**config.mk**
```make
export PLATFORM = asap7
export DESIGN_NAME = clk_div_monitor
export DESIGN_NICKNAME = d
export VERILOG_FILES = /design/src/rtl/clk_mon_pkg.sv /design/src/rtl/sync_rise.sv /design/src/rtl/clk_div_monitor.sv
export SDC_FILE = /design/constraint.sdc
export NUM_CORES = 1
export LEC_CHECK = 0
export ABC_AREA = 1
export BUFFER_PORTS_ARGS = -buffer_cell BUFx2_ASAP7_75t_R
export CAP_MARGIN = 5
export CORE_MARGIN = 2
export CORE_UTILIZATION = 60
export CORNER = BC
export DETAILED_ROUTE_END_ITERATION = 8
export GPL_ROUTABILITY_DRIVEN = 0
export PLACE_DENSITY = 0.81
export REMOVE_ABC_BUFFERS = 1
export SYNTH_ARGS = -nofsm -noshare
export SYNTH_HDL_FRONTEND = slang
export SYNTH_SLANG_ARGS = --single-unit
export TNS_END_PERCENT = 10
```
**constraint.sdc**
```tcl
# times in ps, capacitances in fF
create_clock -name clk -period 820 [get_ports clk]
set_input_delay 123 -clock clk [delete_from_list [all_inputs] [get_ports clk]]
set_output_delay 123 -clock clk [all_outputs]
set_load 2 [all_outputs]
```
**src/rtl/clk_mon_pkg.sv**
```systemverilog
// Shared types and default parameters for the divided-clock monitor.
package clk_mon_pkg;

  typedef enum logic [1:0] {
    StIdle  = 2'd0,
    StMeas  = 2'd1,
    StLock  = 2'd2,
    StStall = 2'd3
  } state_e;

  localparam int unsigned DefCntW    = 16;
  localparam int unsigned DefTimeout = 1000;
  localparam int unsigned DefLockN   = 4;

endpackage

```
**src/rtl/sync_rise.sv**
```systemverilog
// Two-flop synchronizer followed by a rising-edge detector on the synchronized level.
module sync_rise (
  input  logic clk,
  input  logic rst_n,
  input  logic d,
  output logic level,
  output logic rise
);

  logic s1_q, s2_q, prev_q;

  always_ff @(posedge clk or negedge rst_n) begin
    if (!rst_n) begin
      s1_q   <= 1'b0;
      s2_q   <= 1'b0;
      prev_q <= 1'b0;
    end else begin
      s1_q   <= d;
      s2_q   <= s1_q;
      prev_q <= s2_q;
    end
  end

  assign level = s2_q;
  assign rise  = s2_q & ~prev_q;

endmodule

```
**src/rtl/clk_div_monitor.sv**
```systemverilog
// Measures period and high time of an asynchronous divided clock and tracks lock/stall.
module clk_div_monitor
  import clk_mon_pkg::*;
#(
  parameter int unsigned CNT_W   = DefCntW,
  parameter int unsigned TIMEOUT = DefTimeout,
  parameter int unsigned LOCK_N  = DefLockN
) (
  input  logic             clk,
  input  logic             rst_n,
  input  logic             clk_in,
  input  logic [CNT_W-1:0] exp_period,
  input  logic [CNT_W-1:0] tol,
  output logic [CNT_W-1:0] period_out,
  output logic [CNT_W-1:0] high_out,
  output logic             meas_valid,
  output logic             lock,
  output logic             stall
);

  localparam int unsigned      MatchW  = $clog2(LOCK_N + 1);
  localparam logic [MatchW-1:0] LockCnt = MatchW'(LOCK_N);
  localparam logic [CNT_W-1:0] CntMax  = '1;

  state_e            state_q;
  logic [CNT_W-1:0]  per_cnt_q, hi_cnt_q;
  logic [MatchW-1:0] match_cnt_q;
  logic              level, rise;

  logic [CNT_W:0]    hi_bound, lo_bound, per_ext;
  logic              in_tol;
  logic [32:0]       per_next_w;
  logic              timeout_hit;

  sync_rise u_sync_rise (
    .clk   (clk),
    .rst_n (rst_n),
    .d     (clk_in),
    .level (level),
    .rise  (rise)
  );

  // One extra bit so exp_period + tol cannot wrap; a saturated count is never in tolerance.
  always_comb begin
    hi_bound = {1'b0, exp_period} + {1'b0, tol};
    lo_bound = (exp_period >= tol) ? {1'b0, exp_period - tol} : '0;
    per_ext  = {1'b0, per_cnt_q};
    in_tol   = (per_cnt_q != CntMax) && (per_ext >= lo_bound) && (per_ext <= hi_bound);
  end

  // Stall is declared on the cycle the period counter reaches TIMEOUT.
  assign per_next_w  = 33'(per_cnt_q) + 33'd1;
  assign timeout_hit = (per_cnt_q != CntMax) && (per_next_w >= 33'(TIMEOUT));

  always_ff @(posedge clk or negedge rst_n) begin
    if (!rst_n) begin
      state_q     <= StIdle;
      per_cnt_q   <= '0;
      hi_cnt_q    <= '0;
      match_cnt_q <= '0;
      period_out  <= '0;
      high_out    <= '0;
      meas_valid  <= 1'b0;
    end else begin
      meas_valid <= 1'b0;

      if (rise) begin
        per_cnt_q <= CNT_W'(1);
        hi_cnt_q  <= CNT_W'(1);
      end else begin
        if (per_cnt_q != CntMax) per_cnt_q <= per_cnt_q + CNT_W'(1);
        if (level && (hi_cnt_q != CntMax)) hi_cnt_q <= hi_cnt_q + CNT_W'(1);
      end

      case (state_q)
        StIdle, StStall: begin
          match_cnt_q <= '0;
          if (rise) state_q <= StMeas;
        end
        StMeas: begin
          if (rise) begin
            period_out <= per_cnt_q;
            high_out   <= hi_cnt_q;
            meas_valid <= 1'b1;
            if (in_tol) begin
              if ((match_cnt_q + MatchW'(1)) >= LockCnt) begin
                match_cnt_q <= LockCnt;
                state_q     <= StLock;
              end else begin
                match_cnt_q <= match_cnt_q + MatchW'(1);
              end
            end else begin
              match_cnt_q <= '0;
            end
          end else if (timeout_hit) begin
            match_cnt_q <= '0;
            state_q     <= StStall;
          end
        end
        StLock: begin
          if (rise) begin
            period_out <= per_cnt_q;
            high_out   <= hi_cnt_q;
            meas_valid <= 1'b1;
            if (!in_tol) begin
              match_cnt_q <= '0;
              state_q     <= StMeas;
            end
          end else if (timeout_hit) begin
            match_cnt_q <= '0;
            state_q     <= StStall;
          end
        end
        default: state_q <= StIdle;
      endcase
    end
  end

  assign lock  = (state_q == StLock);
  assign stall = (state_q == StStall);

endmodule

```
# Word level (Yosys, flattened, before mapping)
# Cells that the tools add are included.
dict set report classes {
  n_addsub 6
  order_cmp 5
  eq_ne 9
  n_mux 22
  bitwise_logic 2
  n_reduce_logical 11
}
# operator n
set op_table {}
lappend op_table {{two-way mux 16 bit} 5}
lappend op_table {{adder 16 x 1 -> 16 bit (second input constant)} 2}
lappend op_table {{greater-or-equal comparator 16 bit} 2}
lappend op_table {{inequality test 16 bit (second input constant)} 2}
lappend op_table {{two-way mux 3 bit} 6}
lappend op_table {{adder 16 x 1 -> 17 bit (second input constant)} 1}
lappend op_table {{adder 16 x 16 -> 17 bit} 1}
lappend op_table {{greater-or-equal comparator 17 x 10 -> 1 bit (second input constant)} 1}
lappend op_table {{<= comparator 16 x 17 -> 1 bit} 1}
lappend op_table {{subtractor 16 bit} 1}
lappend op_table {{two-way mux 2 bit} 7}
lappend op_table {{inequality test 3 bit (second input constant)} 3}
lappend op_table {{case mux 3 bit (3 select lines)} 1}
lappend op_table {{case mux 2 bit (3 select lines)} 1}
lappend op_table {{== test 2 bit (second input constant)} 2}
lappend op_table {{logical AND 1 bit} 4}
lappend op_table {{AND reduction 4 bit} 1}
lappend op_table {{nonzero test 2 bit} 2}
lappend op_table {{OR reduction 2 bit} 2}
lappend op_table {{adder 3 x 1 -> 3 bit (second input constant)} 1}
lappend op_table {{greater-or-equal comparator 3 bit (second input constant)} 1}
lappend op_table {{== test 2 x 1 -> 1 bit (second input constant)} 1}
lappend op_table {{logical NOT 2 bit} 1}
lappend op_table {{two-way mux 1 bit} 2}
lappend op_table {{other kinds (4)} 4}
dict set report totals {
  register_bits 73
  out_inout_bits 35
  elab_cells 65
}

# Logic depth before layout (Yosys ltp)
# Gate-level depths: netlist (run 1).
dict set report depth {
  depth_word 8
  depth_mapped 21
}

# Cells and area by module
# A second synthesis (run 1) with hierarchy kept.
dict set report hier_totals {
  cells_unflattened 1003
  hier_area_um2 116.276
}
# mod n_inst cells_per_inst area_each_um2 seq_area_each_um2
set modules_own_cells {}
lappend modules_own_cells {clk_div_monitor 1 995 114.788 26.536}
lappend modules_own_cells {sync_rise 1 8 1.487 1.137}

# Worst setup path after synthesis (run 1)
# Ideal clock, no wire load.
dict set report synth_timing {
  kind {input -> register}
  start {input port tol[0]}
  end {register state_q[0]}
  setup_time_ps 15.0
  arrival_ps 416.4
  t_required_ps 805.0
  slack_ps 388.6
  cell_stages 19
  n_path_buf 0
  path_cell_list {INVx1 NOR2x1 FAx1 INVx1 MAJx2 OAI21x1 NAND2x2 AOI21x1 NOR2x2 AOI21x1 XOR2x2 NOR2x1 NAND2x1 NOR3x1 OAI21x1 NOR2x2 AOI21x1 NAND2x1 NAND2x1}
}
dict set report synth_via {
  elab_chain_cells 7
  elab_cells_between_ends 11
  cone_classes {add/sub: 2; order compare: 3; eq/ne: 2; mux: 1; reduce/logical: 3}
}
# item line
set synth_rtl {}
lappend synth_rtl {{start: declaration} clk_div_monitor.sv:13} ;# input logic [CNT_W-1:0] tol,
lappend synth_rtl {{subtractor 16 bit / greater-or-equal comparator 16 bit (equally long branches)} clk_div_monitor.sv:46} ;# lo_bound = (exp_period >= tol) ? {1'b0, exp_period - tol} : '0;
lappend synth_rtl {{two-way mux 16 bit} clk_div_monitor.sv:46}
lappend synth_rtl {{greater-or-equal comparator 16 bit} clk_div_monitor.sv:48} ;# in_tol = (per_cnt_q != CntMax) && (per_ext >= lo_bound) && (per_ext <= hi_bound);
lappend synth_rtl {{logical AND 1 bit} clk_div_monitor.sv:48}
lappend synth_rtl {{logical AND 1 bit (*)} clk_div_monitor.sv:48}
lappend synth_rtl {{inequality test 3 bit (no line)} n/a}
lappend synth_rtl {{AND reduction 4 bit (no line) (*)} n/a}
lappend synth_rtl {{end signal: assignment} clk_div_monitor.sv:57} ;# state_q <= StIdle;
lappend synth_rtl {{end signal: assignment} clk_div_monitor.sv:78} ;# if (rise) state_q <= StMeas;
lappend synth_rtl {{end signal: assignment} clk_div_monitor.sv:88} ;# state_q <= StLock;
lappend synth_rtl {{end: declaration} clk_div_monitor.sv:25} ;# state_e state_q;
# Mark *: on every way between the ends. The rest lies on a longest branch, timed or not.
# A chain may end at the register's enable or synchronous reset.

# Worst setup path in the final report (run 1)
# Same ends and word-level chain as after synthesis.

==> metrics.md, run 1 <==
| Metric | Value |
|---|---|
| Largest cells by area after synthesis | DFFASRHQNx1, AOI21x1, OAI21x1 |
| Worst Path Required | 852 ps |
| MaxCap Viol Count | 0 |
| Area growth syn-to-layout | 8.919% |
| Die height | 17.91 µm |
| Syn Area/Cell | 0.1162 µm² |
| Worst hold path depth | 1 |
| CTS-repair resized insts | 0 |
| M3 wire len | 1.069 mm |
| DR vias/cell | 6.650 |
| Post-DP HPWL | 1.807 mm |
| Global-route wire length before repair | 3.617 mm |
| Crit Path Max Fanout | 7 |
| Peak supply drop | 1602 µV |
| Crit path max-delay cell type | FAx1 |
| DRC violations left | 0 |
| Root Driver | BUFx4 |
| Clk buf depth | 2 |
| Hold slack | 31.00 ps |
| Hold_buf cts | 0 |
| Die X | 17.91 µm |
| #FFs+latches synth | 73 |
| Highest metal used | M5 |
| Cell with the most instances after synthesis | INVx1 |
| Clock Latency Late Sink | 46 ps |
| Clock transition at path regs | 16 ps |
| Placed cell area | 124.9 µm² |
| Synth cell types | 38 |
| Vias in the first global route | 7,651 |
| Worst path cell trace | BUFx2 -> INVx1 -> NOR2x1 -> FAx1 -> INVx1 -> MAJx2 -> OAI21x1 -> NAND2x2 -> AOI21x1 -> NOR2x2 -> AOI21x1 -> XOR2x1 -> NOR2x1 -> NAND2x1 -> NOR3x1 -> OAI21x1 -> NOR2x2 -> AOI21x1 -> NAND2x1 -> NAND2x1 |
| Post-synthesis compound-gate area fraction | 0.2678 |
| Setup crit end kind | flip-flop |
| Status | complete, no violations |
| DRT antenna net count | 0 |
| RSZ-0062 raised after global routing | no |
| Final Cycle Share | 0.5178 |
| Port Buffers | 69 |
| Post-CTS Setup Repair Bufs | 0 |
| CTS tree | built |
| Min-delay src | u_sync_rise.s1_q |
| Number of inserted diodes | 0 |
| Io pins | 70 |
| Grt total ovfl | 0 |
| # fillers | 1,109 |
| Post-Place Setup Slack | 352.5 ps |
| Area share of xor/xnor cells in the synthesized design | 0.08617 |
| Number of detailed-route iterations in the first pass | 4 |
| Placement Rows | 50 |
| Area leader, netlist | DFFASRHQNx1 |
| Setup WS post-layout | 395.4 ps |
| Clk_skew | 3.240 ps |
| Fmax | 2355 MHz |
| Placed instance count | 1,215 |
| RR Endpoint | high_out[10] |
| YS warnings | 1 |
| Crit path kind | in -> reg |
| Async SR Flop Fraction | 1.000 |
| Routed wl M4 | 196 µm |
| Core Area | 186.6 µm² |
| M2 WL | 836 µm |
| Via Count | 8,166 |
| Simple-Gate Fraction of Synth Area | 0.2967 |
| Combinational family with the most area after synthesis | simple AND/OR/NAND/NOR gates |
| Setup slack, reg-to-reg | 431 ps |
| Max stage delay on crit path | 33 ps |
| Largest net degree at the start of global routing | 63 |
| Final Max Tran Viols | 0 |
| Share of layout cells above drive strength 1 | 0.1977 |
| Total GRT Usage | 0.08341 |
| Final hold violations | 0 |
| Full die area | 320.7 µm² |
| Final instance area | 126.4 µm² |
| Final Non-Filler Cells | 1,228 |
| Leakage power | 70.40 nW |
| CP startpoint kind | primary input |
| Post-Route WL | 2.163 mm |
| Synth Cell Area | 116.1 µm² |
| Fraction of the mapped netlist area in adder cells | 0.01256 |
| Commonest cells in the netlist | INVx1, NOR2x1, NAND2x1 |
| Layout Nets | 1,163 |
| Area share of the largest cell type after synthesis | 0.2384 |
| Routed len/inst | 1.761 µm |
| Pwr dens | 3643 mW/mm² |
| H-tree depth | 3 |
| DR iter-0 viols | 132 |
| Top FF cell, synth | DFFASRHQNx1 |
| Clock Sinks | 73 |
| Register area share after synthesis | 0.2384 |
| Actual slew at the worst max-slew pin | 209.4 ps |
| Final Setup Violations | 0 |
| Worst EP arrival | 456 ps |
| Slew HR | 0.3456 |
| Min cycle time layout | 424.6 ps |
| Cts bufs inserted | 9 |
| RR Startpoint | u_sync_rise.prev_q |
| Path type of the worst min-delay path | reg -> reg |
| Setup TNS | 0 ps |
| Worst R2R Path Depth | 6 |
| Starting Density | 0.6220 |
| Hold EP | u_sync_rise.level |
| Number of cells produced by synthesis | 999 |
-- layout by cell type (no fill, tap or decap), types with 2 or more instances in the layout --
cell type,n
AOI21x1,100
NOR2x1,128
AOI211x1,2
OR5x1,2
XNOR2x2,14
AND3x1,20
AND2x2,19
DFFASRHQNx1,73
BUFx2,70
AND2x4,2
NOR2x2,9
OR2x2,4
BUFx8,3
OA211x2,5
AOI22x1,2
BUFx4,9
INVx1,188
AOI221x1,2
NAND2x1,110
TIEHIx1,73
OR3x1,3
FAx1,2
OAI21x1,100
OR4x1,3
MAJx2,8
NOR3x1,14
NAND3x1,23
INVx2,10
OA21x2,12
XOR2x1,3
AO21x1,56
XOR2x2,44
NAND2x2,10
-- per-stage QoR --
| step | utilization | total power, mW |
|---|---|---|
| floorplan | - | 0.3373 |
| global placement | 0.6693 | 0.3739 |
| detailed placement | 0.6693 | 0.3758 |
| CTS | 0.6774 | 0.4619 |
| global route | 0.6774 | 0.4795 |
| finish | 0.6774 | 0.4605 |
-- sequential cells by signal (all words and copies together), names as in the netlist --
name / flops
u_sync_rise.level: 1
high_out: 16
hi_cnt_q: 16
u_sync_rise.s1_q: 1
period_out: 16
state_q: 2
meas_valid: 1
match_cnt_q: 3
per_cnt_q: 16
u_sync_rise.prev_q: 1
-- routing by layer --
metal  vias to the layer above  track usage
M2                        4404       0.1981
M7                           -            0
M1                        3312            -
M5                           0      0.01813
M6                           0            0
M4                          54      0.01980
M3                         396       0.1680
-- worst max path at each step --
stage | cells past startpoint | to | start
final | 20 | state_q[0] | tol[0]
after global routing | 20 | state_q[0] | tol[0]
after CTS | 20 | state_q[0] | tol[0]
after detailed placement | 21 | state_q[0] | tol[0]
after global placement | 20 | state_q[0] | tol[0]
after floorplan | 19 | state_q[0] | tol[0]
-- cell type report --
cell class | instances | area, µm² | area share
multi-input cells | 699 | 77.04 | 0.6094
flip-flops and latches | 73 | 27.67 | 0.2189
inverters | 200 | 8.967 | 0.07093
repair buffers | 70 | 5.118 | 0.04048
tie cells | 73 | 3.193 | 0.02526
well taps | 100 | 2.916 | 0.02307
clock buffers | 13 | 1.516 | 0.01199
-- report_power, final --
| part | switching (mW) | internal (mW) | total (mW) |
|---|---|---|---|
| clock network | 0.0428 | 0.0441 | 0.0869 |
| logic | 0.161 | 0.0950 | 0.256 |
| registers | 0.0128 | 0.104 | 0.117 |
-- cells by family after synthesis --
family                     Yosys count
AOI/OAI and AO/OA                  279
xor gates and xnor gates            62
adders and majority gates           10
buffers and inverters              226
DFF                                 73
other                                1
and+or+nand+nor                    348
-- critical path, delay by kind of cell --
family	cells	cell delay, ps
AOI/OAI and AO/OA	5	93
xor gates and xnor gates	1	22
and+or+nand+nor	9	124
buffers and inverters	3	33
adders and majority gates	2	55
No activity file was read; power rests on OpenSTA's default activity.
==> inputs of run 2 (changes only) <==
Settings changed: CORE_UTILIZATION 60 to 56, PLACE_DENSITY 0.81 to 0.8.
Clock period 820 ps to 380 ps, I/O delays scaled along.
==> metrics.md, run 2 (synthesis gave the netlist of run 1 again) <==
| Metric | Value |
|---|---|
| CTS tree | built |
| Crit path kind | reg -> reg |
| Peak supply drop | 2611 µV (+63%) |
| Layout Nets | 1,178 (+1.3%) |
| Final Non-Filler Cells | 1,250 (+1.8%) |
| Area growth syn-to-layout | 10.48% |
| Post-Route WL | 2.165 mm (about the same) |
| DRT antenna net count | 0 (unchanged) |
| Post-DP HPWL | 1.825 mm (+0.99%) |
| Worst R2R Path Depth | 17 (+11) |
| Total GRT Usage | 0.07893 (-0.004479) |
| Critical Path Sink | hi_cnt_q[11] |
| Final instance area | 128.2 µm² (+1.4%) |
| Fmax | 2811 MHz |
| Largest net degree at the start of global routing | 74 (+17%) |
| Setup slack, reg-to-reg | 24 ps (-407 ps) |
| Full die area | 338.4 µm² (+5.5%) |
| Final design utilization | 0.6382 (-0.03918) |
| Tot Pwr | 1.023 mW (+120%) |
| Slew HR | 0.2025 (-0.1431) |
| Vias in the first global route | 7,769 (+1.5%) |
| Clk_skew | 4.696 ps (+1.456 ps) |
| RR Endpoint | hi_cnt_q[11] |
| Root Driver | BUFx4 |
| Clock transition at path regs | 17 ps (about the same) |
| Clk buf depth | 2 (unchanged) |
| Setup crit end kind | flip-flop |
| Crit path max-delay cell type | DFFASRHQNx1 |
| Min cycle time layout | 355.8 ps |
| Worst Path Required | 415 ps (-437 ps) |
| Placed cell area | 126.4 µm² (+1.2%) |
| Pwr dens | 7977 mW/mm² (+120%) |
| RSZ-0062 raised after global routing | no |
| Number of detailed-route iterations in the first pass | 4 (unchanged) |
| CP startpoint kind | flip-flop |
| Leakage power | 71.91 nW (+2.1%) |
| Actual slew at the worst max-slew pin | 255.2 ps (+45.80 ps) |
| Io pins | 70 (unchanged) |
| Commonest non-fill, non-tap cell in the layout | INVx1 |
| DR vias/cell | 6.538 (-1.7%) |
| Final Cycle Share | 0.9362 |
| Clock Latency Late Sink | 49 ps (+2 ps) |
| Starting Density | 0.5777 (-0.04423) |
| Core Area | 200.9 µm² (+7.7%) |
| Setup WS post-layout | 24.24 ps (-371.2 ps) |
| Commonest non-fill, non-tap cells in the layout | INVx1, NOR2x1, NAND2x1 |
| H-tree depth | 3 (unchanged) |
| Setup TNS | 0 ps (unchanged) |
| Worst path cell trace | NOR2x1 -> AND2x2 -> AND3x1 -> NAND2x1 -> NOR2x1 -> AND3x1 -> NAND2x1 -> NOR2x1 -> NAND2x1 -> NOR2x1 -> AND3x1 -> NAND2x1 -> AND2x2 -> INVx1 -> NOR2x1 -> INVx1 -> AND3x1 |
| RR Startpoint | hi_cnt_q[0] |
| Number of inserted diodes | 0 (unchanged) |
| Post-Place Setup Slack | -3.738 ps (-356.3 ps) |
| Final hold violations | 0 (unchanged) |
| Placed instance count | 1,234 (+1.6%) |
| Max stage delay on crit path | 52 ps (+19 ps) |
| Die X | 18.40 µm (+2.7%) |
| DR iter-0 viols | 132 (unchanged) |
| Status | complete, no violations |
| Clock Sinks | 73 (unchanged) |
| Die height | 18.40 µm (+2.7%) |
| Share of layout cells above drive strength 1 | 0.2103 (+0.01260) |
| DRC violations left | 0 (unchanged) |
| Final Setup Violations | 0 (unchanged) |
| Worst EP arrival | 391 ps (-66 ps) |
| Min-delay src | clk_in |
| Final Max Tran Viols | 0 (unchanged) |
| Via Count | 8,172 (+0.073%) |
| Global-route wire length before repair | 3.649 mm (+0.88%) |
| Hold slack | 6.259 ps (-24.74 ps) |
| MaxCap Viol Count | 0 (unchanged) |
| Post-CTS Setup Repair Bufs | 0 (unchanged) |
| Placement Rows | 52 (+4.0%) |
| CTS-repair resized insts | 0 (unchanged) |
| Crit Path Max Fanout | 6 (-1) |
| Most used cell, CP | NOR2x1 |
| Port Buffers | 69 (unchanged) |
| Cts bufs inserted | 9 (unchanged) |
| Hold_buf cts | 0 (unchanged) |
| CP startpoint | hi_cnt_q[0] |
| Grt total ovfl | 0 (unchanged) |
| Routed len/inst | 1.732 µm (-1.7%) |
| Path type of the worst min-delay path | in -> reg |
| Worst hold path depth | 1 (unchanged) |
==> run 2: final cells by class <==
class                           count  area (µm²)
Inverter                          200       8.967
Tie cell                           73       3.193
Sequential cell                    73       27.67
Timing Repair Buffer               85       6.488
Clock inverter                      3      0.2624
Fill cell                        1143       72.68
Tap cell                          104       3.033
Multi-Input combinational cell    699       77.04
Clock buffer                       13       1.575
==> run 2: worst max-delay path, delay by kind of cell (launching register included) <==
kind / cells / cell delay (ps)
buffers and inverters: 2 / 31
DFF: 1 / 52
and+or+nand+nor: 15 / 256
==> run 2: power by group <==
part	internal, mW	switching, mW	total, mW
logic	0.210	0.348	0.559
clock network	0.106	0.105	0.211
registers	0.225	0.0283	0.253
==> run 2: worst min-delay path by stage <==
stage                                   end  slack, ps
final                      u_sync_rise.s1_q          6
after global routing       u_sync_rise.s1_q          3
after CTS                  u_sync_rise.s1_q          6
after detailed placement  u_sync_rise.level         34
after global placement    u_sync_rise.level         34
after floorplan           u_sync_rise.level         31
==> run 2: routing by layer <==
layer	part of all wire	global-route usage	vias up	wire [µm]
M2	0.38	0.1803	4421	819
M5	0.025	0.01539	2	55
M3	0.51	0.1680	345	1110
M7	0	0	-	0
M4	0.082	0.01645	60	177
M6	0.00046	0	0	1
M1	-	-	3344	-
